==> config.mk <==
export PLATFORM = ihp-sg13g2
export DESIGN_NAME = file_stream_writer_flat
export DESIGN_NICKNAME = d
export VERILOG_FILES = /design/src/rtl/file_stream_writer_if.sv /design/src/rtl/file_stream_writer.sv /design/src/flat_wrapper.sv
export SDC_FILE = /design/constraint.sdc
export NUM_CORES = 1
export LEC_CHECK = 0
export ABC_AREA = 1
export BUFFER_PORTS_ARGS = -buffer_cell sg13g2_buf_2
export CAP_MARGIN = 0
export CELL_PAD_IN_SITES_DETAIL_PLACEMENT = 1
export CELL_PAD_IN_SITES_GLOBAL_PLACEMENT = 1
export CORE_MARGIN = 17
export CORE_UTILIZATION = 37
export DETAILED_ROUTE_END_ITERATION = 6
export PLACE_DENSITY_LB_ADDON = 0.2
export SLEW_MARGIN = 20
export SYNTH_ARGS = -nofsm -noshare
export SYNTH_HDL_FRONTEND = slang
export SYNTH_SLANG_ARGS = --single-unit
==> constraint.sdc <==
create_clock -name clk -period 1.3 [get_ports clk]
set_input_delay 0.195 -clock clk [delete_from_list [all_inputs] [get_ports clk]]
set_output_delay 0.195 -clock clk [all_outputs]
set_load 0.1 [all_outputs]
==> src/rtl/file_stream_writer_if.sv <==
`default_nettype none
// ----------------------------------------------------------------------------
//  Module   : file_stream_writer_if
//  Purpose  : Word-in / byte-out bus bundle for file_stream_writer.
//  Revision : 1.0  initial release
// ----------------------------------------------------------------------------
interface file_stream_writer_if #(
   parameter int DATA_W = 16,
   parameter int ADDR_W = 16,
   parameter int CNT_W  = 16
);
   logic              start;
   logic              abort;
   logic [ADDR_W-1:0] ramBase;
   logic [CNT_W-1:0]  word_count;
   logic              msb_first;
   logic [DATA_W-1:0] captured_data;
   logic              in_valid;
   logic              in_ready;
   logic              ram_busy;
   logic              write;
   logic [ADDR_W-1:0] ramAddress;
   logic [7:0]        ramData;
   logic              busy;
   logic              done;

   modport slave (
      input  start, abort, ramBase, word_count, msb_first,
             captured_data, in_valid, ram_busy,
      output in_ready, write, ramAddress, ramData, busy, done
   );

   modport master (
      output start, abort, ramBase, word_count, msb_first,
             captured_data, in_valid, ram_busy,
      input  in_ready, write, ramAddress, ramData, busy, done
   );
endinterface
`default_nettype wire

==> src/rtl/file_stream_writer.sv <==
`default_nettype none
// ----------------------------------------------------------------------------
//  Module   : file_stream_writer
//  Purpose  : Splits a burst of DATA_W-bit words into bytes written to RAM.
//  Revision : 1.0  initial release
// ----------------------------------------------------------------------------
module file_stream_writer #(
   parameter int DATA_W = 16,
   parameter int ADDR_W = 16,
   parameter int CNT_W  = 16
) (
   input  wire logic          clk,
   input  wire logic          RST,
   file_stream_writer_if.slave bus
);
   localparam int c_BYTES = DATA_W / 8;
   localparam int c_IDX_W = (c_BYTES > 1) ? $clog2(c_BYTES) : 1;

   typedef enum logic [1:0] {
      IDLE      = 2'd0,
      WAIT_WORD = 2'd1,
      SEND      = 2'd2,
      DONE      = 2'd3
   } state_t;

   state_t             r_state;
   logic [ADDR_W-1:0]  r_addr;
   logic [CNT_W-1:0]   r_words_left;
   logic [c_IDX_W-1:0] r_byte_idx;
   logic [DATA_W-1:0]  r_shift;
   logic               r_msb;

   logic [DATA_W-1:0]  w_shift_next;
   logic               w_last_byte;

   assign w_shift_next = r_msb ? (r_shift << 8) : (r_shift >> 8);
   assign w_last_byte  = (r_byte_idx == c_IDX_W'(c_BYTES - 1));

   // Outputs decode straight from state so an async reset clears them at once.
   assign bus.in_ready   = (r_state == WAIT_WORD);
   assign bus.write      = (r_state == SEND);
   assign bus.busy       = (r_state != IDLE);
   assign bus.done       = (r_state == DONE);
   assign bus.ramAddress = r_addr;
   assign bus.ramData    = r_msb ? r_shift[DATA_W-1 -: 8] : r_shift[7:0];

   always_ff @(posedge clk or posedge RST) begin
      if (RST) begin
         r_state      <= IDLE;
         r_addr       <= '0;
         r_words_left <= '0;
         r_byte_idx   <= '0;
         r_shift      <= '0;
         r_msb        <= 1'b0;
      end else begin
         case (r_state)
            IDLE: begin
               if (bus.start) begin
                  r_addr       <= bus.ramBase;
                  r_words_left <= bus.word_count;
                  r_msb        <= bus.msb_first;
                  r_state      <= (bus.word_count == '0) ? DONE : WAIT_WORD;
               end
            end
            WAIT_WORD: begin
               if (bus.abort) begin
                  r_state <= IDLE;
               end else if (bus.in_valid) begin
                  r_shift    <= bus.captured_data;
                  r_byte_idx <= '0;
                  r_state    <= SEND;
               end
            end
            SEND: begin
               if (bus.abort) begin
                  r_state <= IDLE;
               end else if (!bus.ram_busy) begin
                  r_shift    <= w_shift_next;
                  r_addr     <= r_addr + ADDR_W'(1);
                  r_byte_idx <= r_byte_idx + c_IDX_W'(1);
                  if (w_last_byte) begin
                     r_words_left <= r_words_left - CNT_W'(1);
                     r_state      <= (r_words_left == CNT_W'(1)) ? DONE : WAIT_WORD;
                  end
               end
            end
            default: begin
               r_state <= IDLE;
            end
         endcase
      end
   end
endmodule
`default_nettype wire
==> src/flat_wrapper.sv <==
// flat-port wrapper written by rule: the top's interface ports become plain ports
module file_stream_writer_flat 
#(
   parameter int DATA_W = 16,
   parameter int ADDR_W = 16,
   parameter int CNT_W  = 16
)
  (clk, RST, bus_start, bus_abort, bus_ramBase, bus_word_count, bus_msb_first, bus_captured_data, bus_in_valid, bus_ram_busy, bus_in_ready, bus_write, bus_ramAddress, bus_ramData, bus_busy, bus_done);
  file_stream_writer_if #(.DATA_W(DATA_W), .ADDR_W(ADDR_W), .CNT_W(CNT_W)) bus_i ();
  input  wire logic clk;
  input  wire logic RST;
  input wire logic [$bits(bus_i.start)-1:0] bus_start;
  input wire logic [$bits(bus_i.abort)-1:0] bus_abort;
  input wire logic [$bits(bus_i.ramBase)-1:0] bus_ramBase;
  input wire logic [$bits(bus_i.word_count)-1:0] bus_word_count;
  input wire logic [$bits(bus_i.msb_first)-1:0] bus_msb_first;
  input wire logic [$bits(bus_i.captured_data)-1:0] bus_captured_data;
  input wire logic [$bits(bus_i.in_valid)-1:0] bus_in_valid;
  input wire logic [$bits(bus_i.ram_busy)-1:0] bus_ram_busy;
  output wire logic [$bits(bus_i.in_ready)-1:0] bus_in_ready;
  output wire logic [$bits(bus_i.write)-1:0] bus_write;
  output wire logic [$bits(bus_i.ramAddress)-1:0] bus_ramAddress;
  output wire logic [$bits(bus_i.ramData)-1:0] bus_ramData;
  output wire logic [$bits(bus_i.busy)-1:0] bus_busy;
  output wire logic [$bits(bus_i.done)-1:0] bus_done;
  assign bus_i.start = bus_start;
  assign bus_i.abort = bus_abort;
  assign bus_i.ramBase = bus_ramBase;
  assign bus_i.word_count = bus_word_count;
  assign bus_i.msb_first = bus_msb_first;
  assign bus_i.captured_data = bus_captured_data;
  assign bus_i.in_valid = bus_in_valid;
  assign bus_i.ram_busy = bus_ram_busy;
  assign bus_in_ready = bus_i.in_ready;
  assign bus_write = bus_i.write;
  assign bus_ramAddress = bus_i.ramAddress;
  assign bus_ramData = bus_i.ramData;
  assign bus_busy = bus_i.busy;
  assign bus_done = bus_i.done;
  file_stream_writer #(.DATA_W(DATA_W), .ADDR_W(ADDR_W), .CNT_W(CNT_W)) u_core (.clk(clk), .RST(RST), .bus(bus_i));
endmodule
==> metrics.md, run 1 <==
| Metric | Value |
|---|---|
| Outcome | `finished, violations left` |
| Fill count | `1125` |
| Std cell rows | `32` |
| Clk slew on worst S/H paths | `50 ps` |
| DP HPWL | `10900 um` |
| Clock sink count | `52` |
| Max_cap viols | `0` |
| Top Metal Used | `Metal5` |
| CTS tree | `built` |
| RSZ-0062 raised after global routing | `true` |
| CTS H-tree depth | `3` |
| Post-synth top flop | `dfrbpq_1` |
| WL/cell | `23.3 um` |
| Routed length on Metal3 | `5760 um` |
| Tap Count | `0` |
| Hold path start | `bus_ramBase[1]` |
| Sum of routed wire segments on Metal2 | `7640 um` |
| Top cells by area, synth | `dfrbpq_1, o21ai_1, a21oi_1, nand2_1, inv_1` |
| Die height | `157 um` |
| Mapped Area | `5590 um^2` |
| Via density | `5.53` |
| Hold path cells | `3` |
| Kind of critical path | `reg -> reg` |
| VDD IR-drop max | `27.7 mV` |
| GPL Wtd Cong | `0.525` |
| Bufs on Longest Clock Path | `2` |
| Most frequent cells in the layout | `buf_2, o21ai_1, buf_1` |
| Failing checks | `negative setup slack` |
| Worst R2R Path Depth | `11` |
| YS warnings | `1` |
| DRC errors left | `0` |
| Max Fclk | `703 MHz` |
| Finish-stage setup viols | `4` |
| R2R setup slack | `-120 ps` |
| Top cell type's share of synthesized area | `45.6%` |
| Slew at the pin with the worst max-slew slack | `247 ps` |
| P&R area growth vs syn | `30.1%` |
| Post-Syn Instances | `419` |
| Port buffer count | `82` |
| Finished Layout Cells | `584` |
| CP Max Fanout | `3` |
| Die ar. | `24600 um^2` |
| Hold-fix buffers, CTS | `0` |
| Initial antenna violation count | `0` |
| Number of global-route vias before repair | `3557` |
| Syn_nets | `474` |
| Dominant cell type by area after synthesis | `dfrbpq_1` |
| Final WS setup | `-122 ps` |
| Initial Util | `37.7%` |
| Tot Pwr | `8.91 mW` |
| Worst r2r src | `u_core.bus.ramAddress[1]$_DFFE_PP0P_` |
| I/O pin total | `83` |
| Hold Path End | `u_core.bus.ramAddress[1]$_DFFE_PP0P_` |
| Post-DRT Antenna Nets | `0` |
| First-pass GRT wire length | `21700 um` |
| Slowest Stage Delay on Critical Path | `200 ps` |
| Mean Syn Cell Area | `13.3 um^2` |
| Share of layout cells above drive strength 1 | `27.9%` |
| Crit-path cells | `nand2_2 -> nor3_2 -> nand4_1 -> nor3_2 -> nand4_1 -> buf_2 -> inv_1 -> a21oi_2 -> o21ai_1 -> nand2b_1 -> o21ai_1` |
| Min Clock Period, post-route | `1420 ps` |
| Initial DRC count | `183` |
| Clk_skew | `7.11 ps` |
| Crit. End Element | `register` |
| Post-Route WL | `13600 um` |
| Pins over their fanout limit | `0` |
| Critical Path AT | `1520 ps` |
| Period utilization | `109%` |
| Class of the worst hold path | `in -> reg` |
| Distinct cells, synth | `28` |
| Worst skew pair latency | `230 ps` |
| 1st-pass router iterations | `4` |
| Fin. Hold Viols | `0` |
| Final Slew Violations | `0` |
| Fin nets | `634` |
| Core Util, Final | `49.1%` |
| Slew margin rel. | `90.2%` |
| GRT Resource Usage Total | `7.53%` |
| Worst flop-to-flop path endpoint | `u_core.bus.ramAddress[13]$_DFFE_PP0P_` |
| Crit path max-delay cell type | `dfrbpq_2` |
| Leading cell type in the layout, fill and taps excluded | `buf_2` |
| Largest net degree at the start of global routing | `9` |
| Lkg Pwr | `446 nW` |
| Metal4 wire length | `201 um` |
| Register area share after synthesis | `45.6%` |
| Vias post-DR | `3228` |
| Core area | `14800 um^2` |
| Pwr Density | `1230 nW/um^2` |
| # diodes | `0` |
| Grt ovf | `0` |
| Placed Instances | `555` |
| Root Driver | `buf_4` |
| CP Launch Type | `register` |
| Die outline width | `157 um` |
| Yosys reg bits | `52` |
| Critical Path RT | `1400 ps` |
| TritonCTS Buffers | `9` |
[per-stage QoR]
stage                     area (um^2)  hold WS (ps)  TNS (ps)  worst slack, ps
after floorplan                  5650           261     -1120             -322
after global placement           6800           297     -67.4            -24.8
after detailed placement         6800           301      -371            -96.8
after CTS                        7060           125      -308            -95.7
after global routing             7270           117     -1460             -301
final                            7270           135      -395             -122
[critical path: cells and delay by family (launching register included)]
family	cells	cell delay, ps
buffers and inverters	2	180
flip-flops	1	200
AND/OR/NAND/NOR	6	700
AO/OA/AOI/OAI	3	200
[worst max-delay path by stage]
stage               slack [ps]                            startpoint  depth (start not counted)                               endpoint
global route              -300  u_core.bus.ramAddress[1]$_DFFE_PP0P_                         11  u_core.bus.ramAddress[13]$_DFFE_PP0P_
floorplan                 -320  u_core.bus.ramAddress[1]$_DFFE_PP0P_                         11  u_core.bus.ramAddress[15]$_DFFE_PP0P_
finish                    -120  u_core.bus.ramAddress[1]$_DFFE_PP0P_                         11  u_core.bus.ramAddress[13]$_DFFE_PP0P_
global placement           -20  u_core.bus.ramAddress[1]$_DFFE_PP0P_                         10  u_core.bus.ramAddress[13]$_DFFE_PP0P_
CTS                       -100  u_core.bus.ramAddress[1]$_DFFE_PP0P_                         11  u_core.bus.ramAddress[15]$_DFFE_PP0P_
detailed placement        -100  u_core.bus.ramAddress[1]$_DFFE_PP0P_                         11  u_core.bus.ramAddress[15]$_DFFE_PP0P_
[what timing repair did]
| action | CTS | global route |
|---|---|---|
| pin swaps | 6 | 7 |
| resized for setup | 5 | 44 |
| setup endpoints to repair | 11 | 51 |
| setup buffers | 9 | 8 |
[synthesized netlist by cell type (2+ instances only)]
master / instances
nor3_2: 3
buf_1: 17
buf_4: 2
buf_8: 2
nor2_2: 2
nor2b_1: 2
nand2b_1: 9
dfrbpq_1: 52
nand2_1: 53
nor3_1: 4
nand3_1: 15
xnor2_1: 3
inv_1: 68
a21o_1: 3
o21ai_1: 81
nor2_1: 32
a22oi_1: 6
nand4_1: 4
nor4_1: 7
a21oi_1: 46
[sequential cells by signal (all words and copies together), names as in the netlist]
register	flops
u_core.r_words_left	16
u_core.r_msb	1
u_core.r_shift	16
u_core.r_byte_idx	1
u_core.r_state	2
u_core.bus.ramAddress	16
[cells by family (layout without fill, tap and decap cells)]
family / after synthesis / count (layout) / share of synthesized area [%]
compound gates: 137 / 137 / 22.7
buf+inv: 91 / 256 / 10.5
simple gates: 135 / 135 / 20.2
xor+xnor: 4 / 4 / 1.04
flops: 52 / 52 / 45.6
[where the power goes]
group,internal (mW),switching [mW]
clock,0.291,0.358
combinational,1.35,3.29
sequential,3.26,0.361
total,4.90,4.01
[area by class of cell]
cell class	instances	area [um^2]	share of cell area (%)
clock buffers	12	152	2.10
clock inverters	4	21.8	0.300
inverters	69	392	5.39
multi-input cells	276	2590	35.6
flip-flops and latches	52	2560	35.3
repair buffers	171	1550	21.3
[layer usage]
metal	up-vias	track usage (%)
Metal4	4	0.167
Metal2	1444	19.2
Metal1	1754	-
Metal3	26	11.6
Metal5	-	0
Note: power is estimated with default switching activity, not from simulation.
==> run 2, diff against run 1 <==
--- a/config.mk
+++ b/config.mk
@@ -8,5 +8,5 @@
 export ABC_AREA = 1
 export BUFFER_PORTS_ARGS = -buffer_cell sg13g2_buf_2
-export CAP_MARGIN = 0
+export CAP_MARGIN = 15
 export CELL_PAD_IN_SITES_DETAIL_PLACEMENT = 1
 export CELL_PAD_IN_SITES_GLOBAL_PLACEMENT = 1
@@ -14,5 +14,5 @@
 export CORE_UTILIZATION = 37
 export DETAILED_ROUTE_END_ITERATION = 6
-export PLACE_DENSITY_LB_ADDON = 0.2
+export PLACE_DENSITY_LB_ADDON = 0.15
 export SLEW_MARGIN = 20
 export SYNTH_ARGS = -nofsm -noshare
==> constraint.sdc (replaced) <==
create_clock -name clk -period 1.3 [get_ports clk]
set_input_delay 0.26 -clock clk [delete_from_list [all_inputs] [get_ports clk]]
set_output_delay 0.26 -clock clk [all_outputs]
set_load 0.1 [all_outputs]
==> run 2 against run 1 <==
Compared with the run above:
- the run still ends with negative setup slack unresolved
- routed wire length increased by 3.6%
- clock power grew 4.5%
- clock-buffer cell count unchanged
- first-iteration DRC count shrank 14%
- final area rose by 1.7%
- worst setup slack improved by 50 ps
- critical endpoint unchanged
- largest cell class unchanged
- largest power group unchanged
- highest routed layer unchanged
==> metrics.md, run 2 (same netlist as run 1, synthesis figures left out) <==
| Metric | Value |
|---|---|
| Max_cap viols | `0 (unchanged)` |
| Lkg Pwr | `441 nW (-0.97%)` |
| TritonCTS Buffers | `9 (unchanged)` |
| Worst hold slack | `187 ps (+51.2 ps)` |
| Post-DRT Antenna Nets | `0 (unchanged)` |
| Clk slew on worst S/H paths | `60 ps (about the same)` |
| First-pass GRT wire length | `21700 um (+0.43%)` |
| Number of global-route vias before repair | `3501 (-1.6%)` |
| Critical Path AT | `1490 ps (-30 ps)` |
| Initial antenna violation count | `0 (unchanged)` |
| Routed length on Metal3 | `5850 um (+1.6%)` |
| Grt ovf | `0 (unchanged)` |
| Worst skew pair latency | `240 ps (about the same)` |
| Initial DRC count | `158 (-14%)` |
| Min Clock Period, post-route | `1370 ps (-50.4 ps)` |
| Crit. End Element | `register` |
| RSZ-0062 raised after global routing | `true` |
| Max Fclk | `729 MHz (+3.7%)` |
| Clock power frac | `7.5% (+0.2 points)` |
| Clk_skew | `7.69 ps (+0.576 ps)` |
| I/O pin total | `83 (unchanged)` |
| WL/cell | `23.8 um (+2.0%)` |
| Leading cell type in the layout, fill and taps excluded | `buf_2` |
| P_sw | `4.07 mW (+1.7%)` |
| DRC errors left | `0 (unchanged)` |
| GPL Wtd Cong | `0.512 (-2.5%)` |
| CTS H-tree depth | `3 (unchanged)` |
| Core Util, Final | `49.9% (+0.82 points)` |
| Top Metal Used | `Metal5` |
| Kind of critical path | `reg -> reg` |
| Bufs on Longest Clock Path | `2 (unchanged)` |
| Pwr Density | `1230 nW/um^2 (+0.30%)` |
| Largest net degree at the start of global routing | `9 (unchanged)` |
| # diodes | `0 (unchanged)` |
| Pins over their fanout limit | `0 (unchanged)` |
| Metal4 wire length | `258 um (+28%)` |
| Sequential share of power | `39.9% (-0.7 points)` |
| GRT Resource Usage Total | `7.67% (+0.15 points)` |
| Logic pwr share | `52.6% (+0.5 points)` |
| Die outline width | `157 um (unchanged)` |
| P&R area growth vs syn | `32.2%` |
| Die ar. | `24600 um^2 (unchanged)` |
| Final WS setup | `-71.5 ps (+50.4 ps)` |
| Vias post-DR | `3264 (+1.1%)` |
| Setup tns final | `-285 ps (+110 ps)` |
| Period utilization | `106% (-3.9 points)` |
| Fin. Hold Viols | `0 (unchanged)` |
| CTS tree | `built` |
| Root Driver | `buf_4` |
| VDD IR-drop max | `29.4 mV (+6.0%)` |
| Sum of routed wire segments on Metal2 | `7970 um (+4.3%)` |
| Initial Util | `37.7% (unchanged)` |
| Fill count | `1122 (-0.27%)` |
| CP Launch Type | `register` |
| R2R setup slack | `-70 ps (+50 ps)` |
| Share of layout cells above drive strength 1 | `28.3% (+0.42 points)` |
| Class of the worst hold path | `in -> reg` |
| Port buffer count | `82 (unchanged)` |
| Critical Path RT | `1420 ps (+20 ps)` |
| Slew at the pin with the worst max-slew slack | `245 ps (-2.24 ps)` |
| Clock sink count | `52 (unchanged)` |
| Finish-stage setup viols | `7 (+3)` |
| Sw Ratio | `44.8% (-0.12 points)` |
| DP HPWL | `11000 um (+1.2%)` |
| Pint | `5.01 mW (+2.2%)` |
| Most frequent cells in the layout | `buf_2, o21ai_1, buf_1` |
| Tot Pwr | `9.09 mW (+2.0%)` |
| Core area | `14800 um^2 (unchanged)` |
| Failing checks | `negative setup slack` |
| Via density | `5.50 (-0.42%)` |
| CP Max Fanout | `4 (+1)` |
| Fin nets | `643 (+1.4%)` |
| Slew margin rel. | `90.2% (about the same)` |
| Post-Route WL | `14100 um (+3.6%)` |
| Tap Count | `0 (unchanged)` |
| 1st-pass router iterations | `4 (unchanged)` |
| Final Slew Violations | `0 (unchanged)` |
| Outcome | `finished, violations left` |
| Std cell rows | `32 (unchanged)` |
| Die height | `157 um (unchanged)` |
-- run 2: changes by cell type in the layout (fill, tap and decap cells not counted), sizes merged --
cell | previous run | this run
buf | 183 | 192
-- run 2: final timing paths --
check                           cells after the start                                    end                            startpoint
worst max-delay path                               10  u_core.bus.ramAddress[13]$_DFFE_PP0P_  u_core.bus.ramAddress[1]$_DFFE_PP0P_
worst min-delay path                                3               u_core.r_msb$_DFFE_PP0P_                         bus_msb_first
worst max register to register                     10  u_core.bus.ramAddress[13]$_DFFE_PP0P_  u_core.bus.ramAddress[1]$_DFFE_PP0P_
worst min register to register                      2          u_core.r_shift[7]$_DFFE_PP0P_         u_core.r_shift[7]$_DFFE_PP0P_
max in group asynchronous                           4   u_core.bus.ramAddress[7]$_DFFE_PP0P_                                   RST
min in group asynchronous                           2          u_core.r_shift[4]$_DFFE_PP0P_                                   RST
-- run 2: per-stage QoR --
stage          instances  worst slack (ps)  instance area [um^2]
2_1_floorplan        419              -322                  5670
3_3_place_gp         553             -49.7                  6770
3_5_place_dp         553             -86.7                  6770
4_1_cts              589             -66.2                  7200
5_1_grt              593              -191                  7390
6_report             593             -71.5                  7390
-- run 2: critical path: stages, from the launching register on --
cell and delay (ps):
dfrbpq_2 200, nand2_2 60, nor3_2 80, nand4_1 150, nor3_2 140, nand4_1 170
nor3_2 170, buf_1 110, o21ai_1 70, nand2b_1 50, o21ai_1 50
-- run 2: what timing repair did --
item / CTS / global route
hold buffers: 0 / 0
endpoints found under the hold margin: 0 / 0
resized for setup: 24 / 38
endpoints found under the setup margin: 21 / 54
gates cloned: 0 / 0
pin swaps: 7 / 7
setup buffers: 21 / 14
-- run 2: layer usage --
layer	up-vias	GRT usage, %
Metal1	1769	-
Metal2	1456	19.8
Metal3	37	11.8
Metal4	2	0
Metal5	-	0
-- run 2: cell type report --
| type | instances | area [um^2] | area share [%] |
|---|---|---|---|
| multi-input combinational | 276 | 2590 | 35.1 |
| sequential | 52 | 2570 | 34.7 |
| timing repair buffer | 180 | 1660 | 22.4 |
| inverter | 69 | 396 | 5.35 |
| clock buffer | 12 | 152 | 2.06 |
| clock inverter | 4 | 21.8 | 0.295 |
-- run 2: power groups by stage --
stage | logic [mW] | registers [mW] | clock network, mW
final | 4.78 | 3.63 | 0.678
after global routing | 5.18 | 3.70 | 0.759
after CTS | 4.61 | 3.61 | 0.691
after detailed placement | 4.39 | 3.63 | 0
after global placement | 4.33 | 3.61 | 0
after floorplan | 2.50 | 4.35 | 0
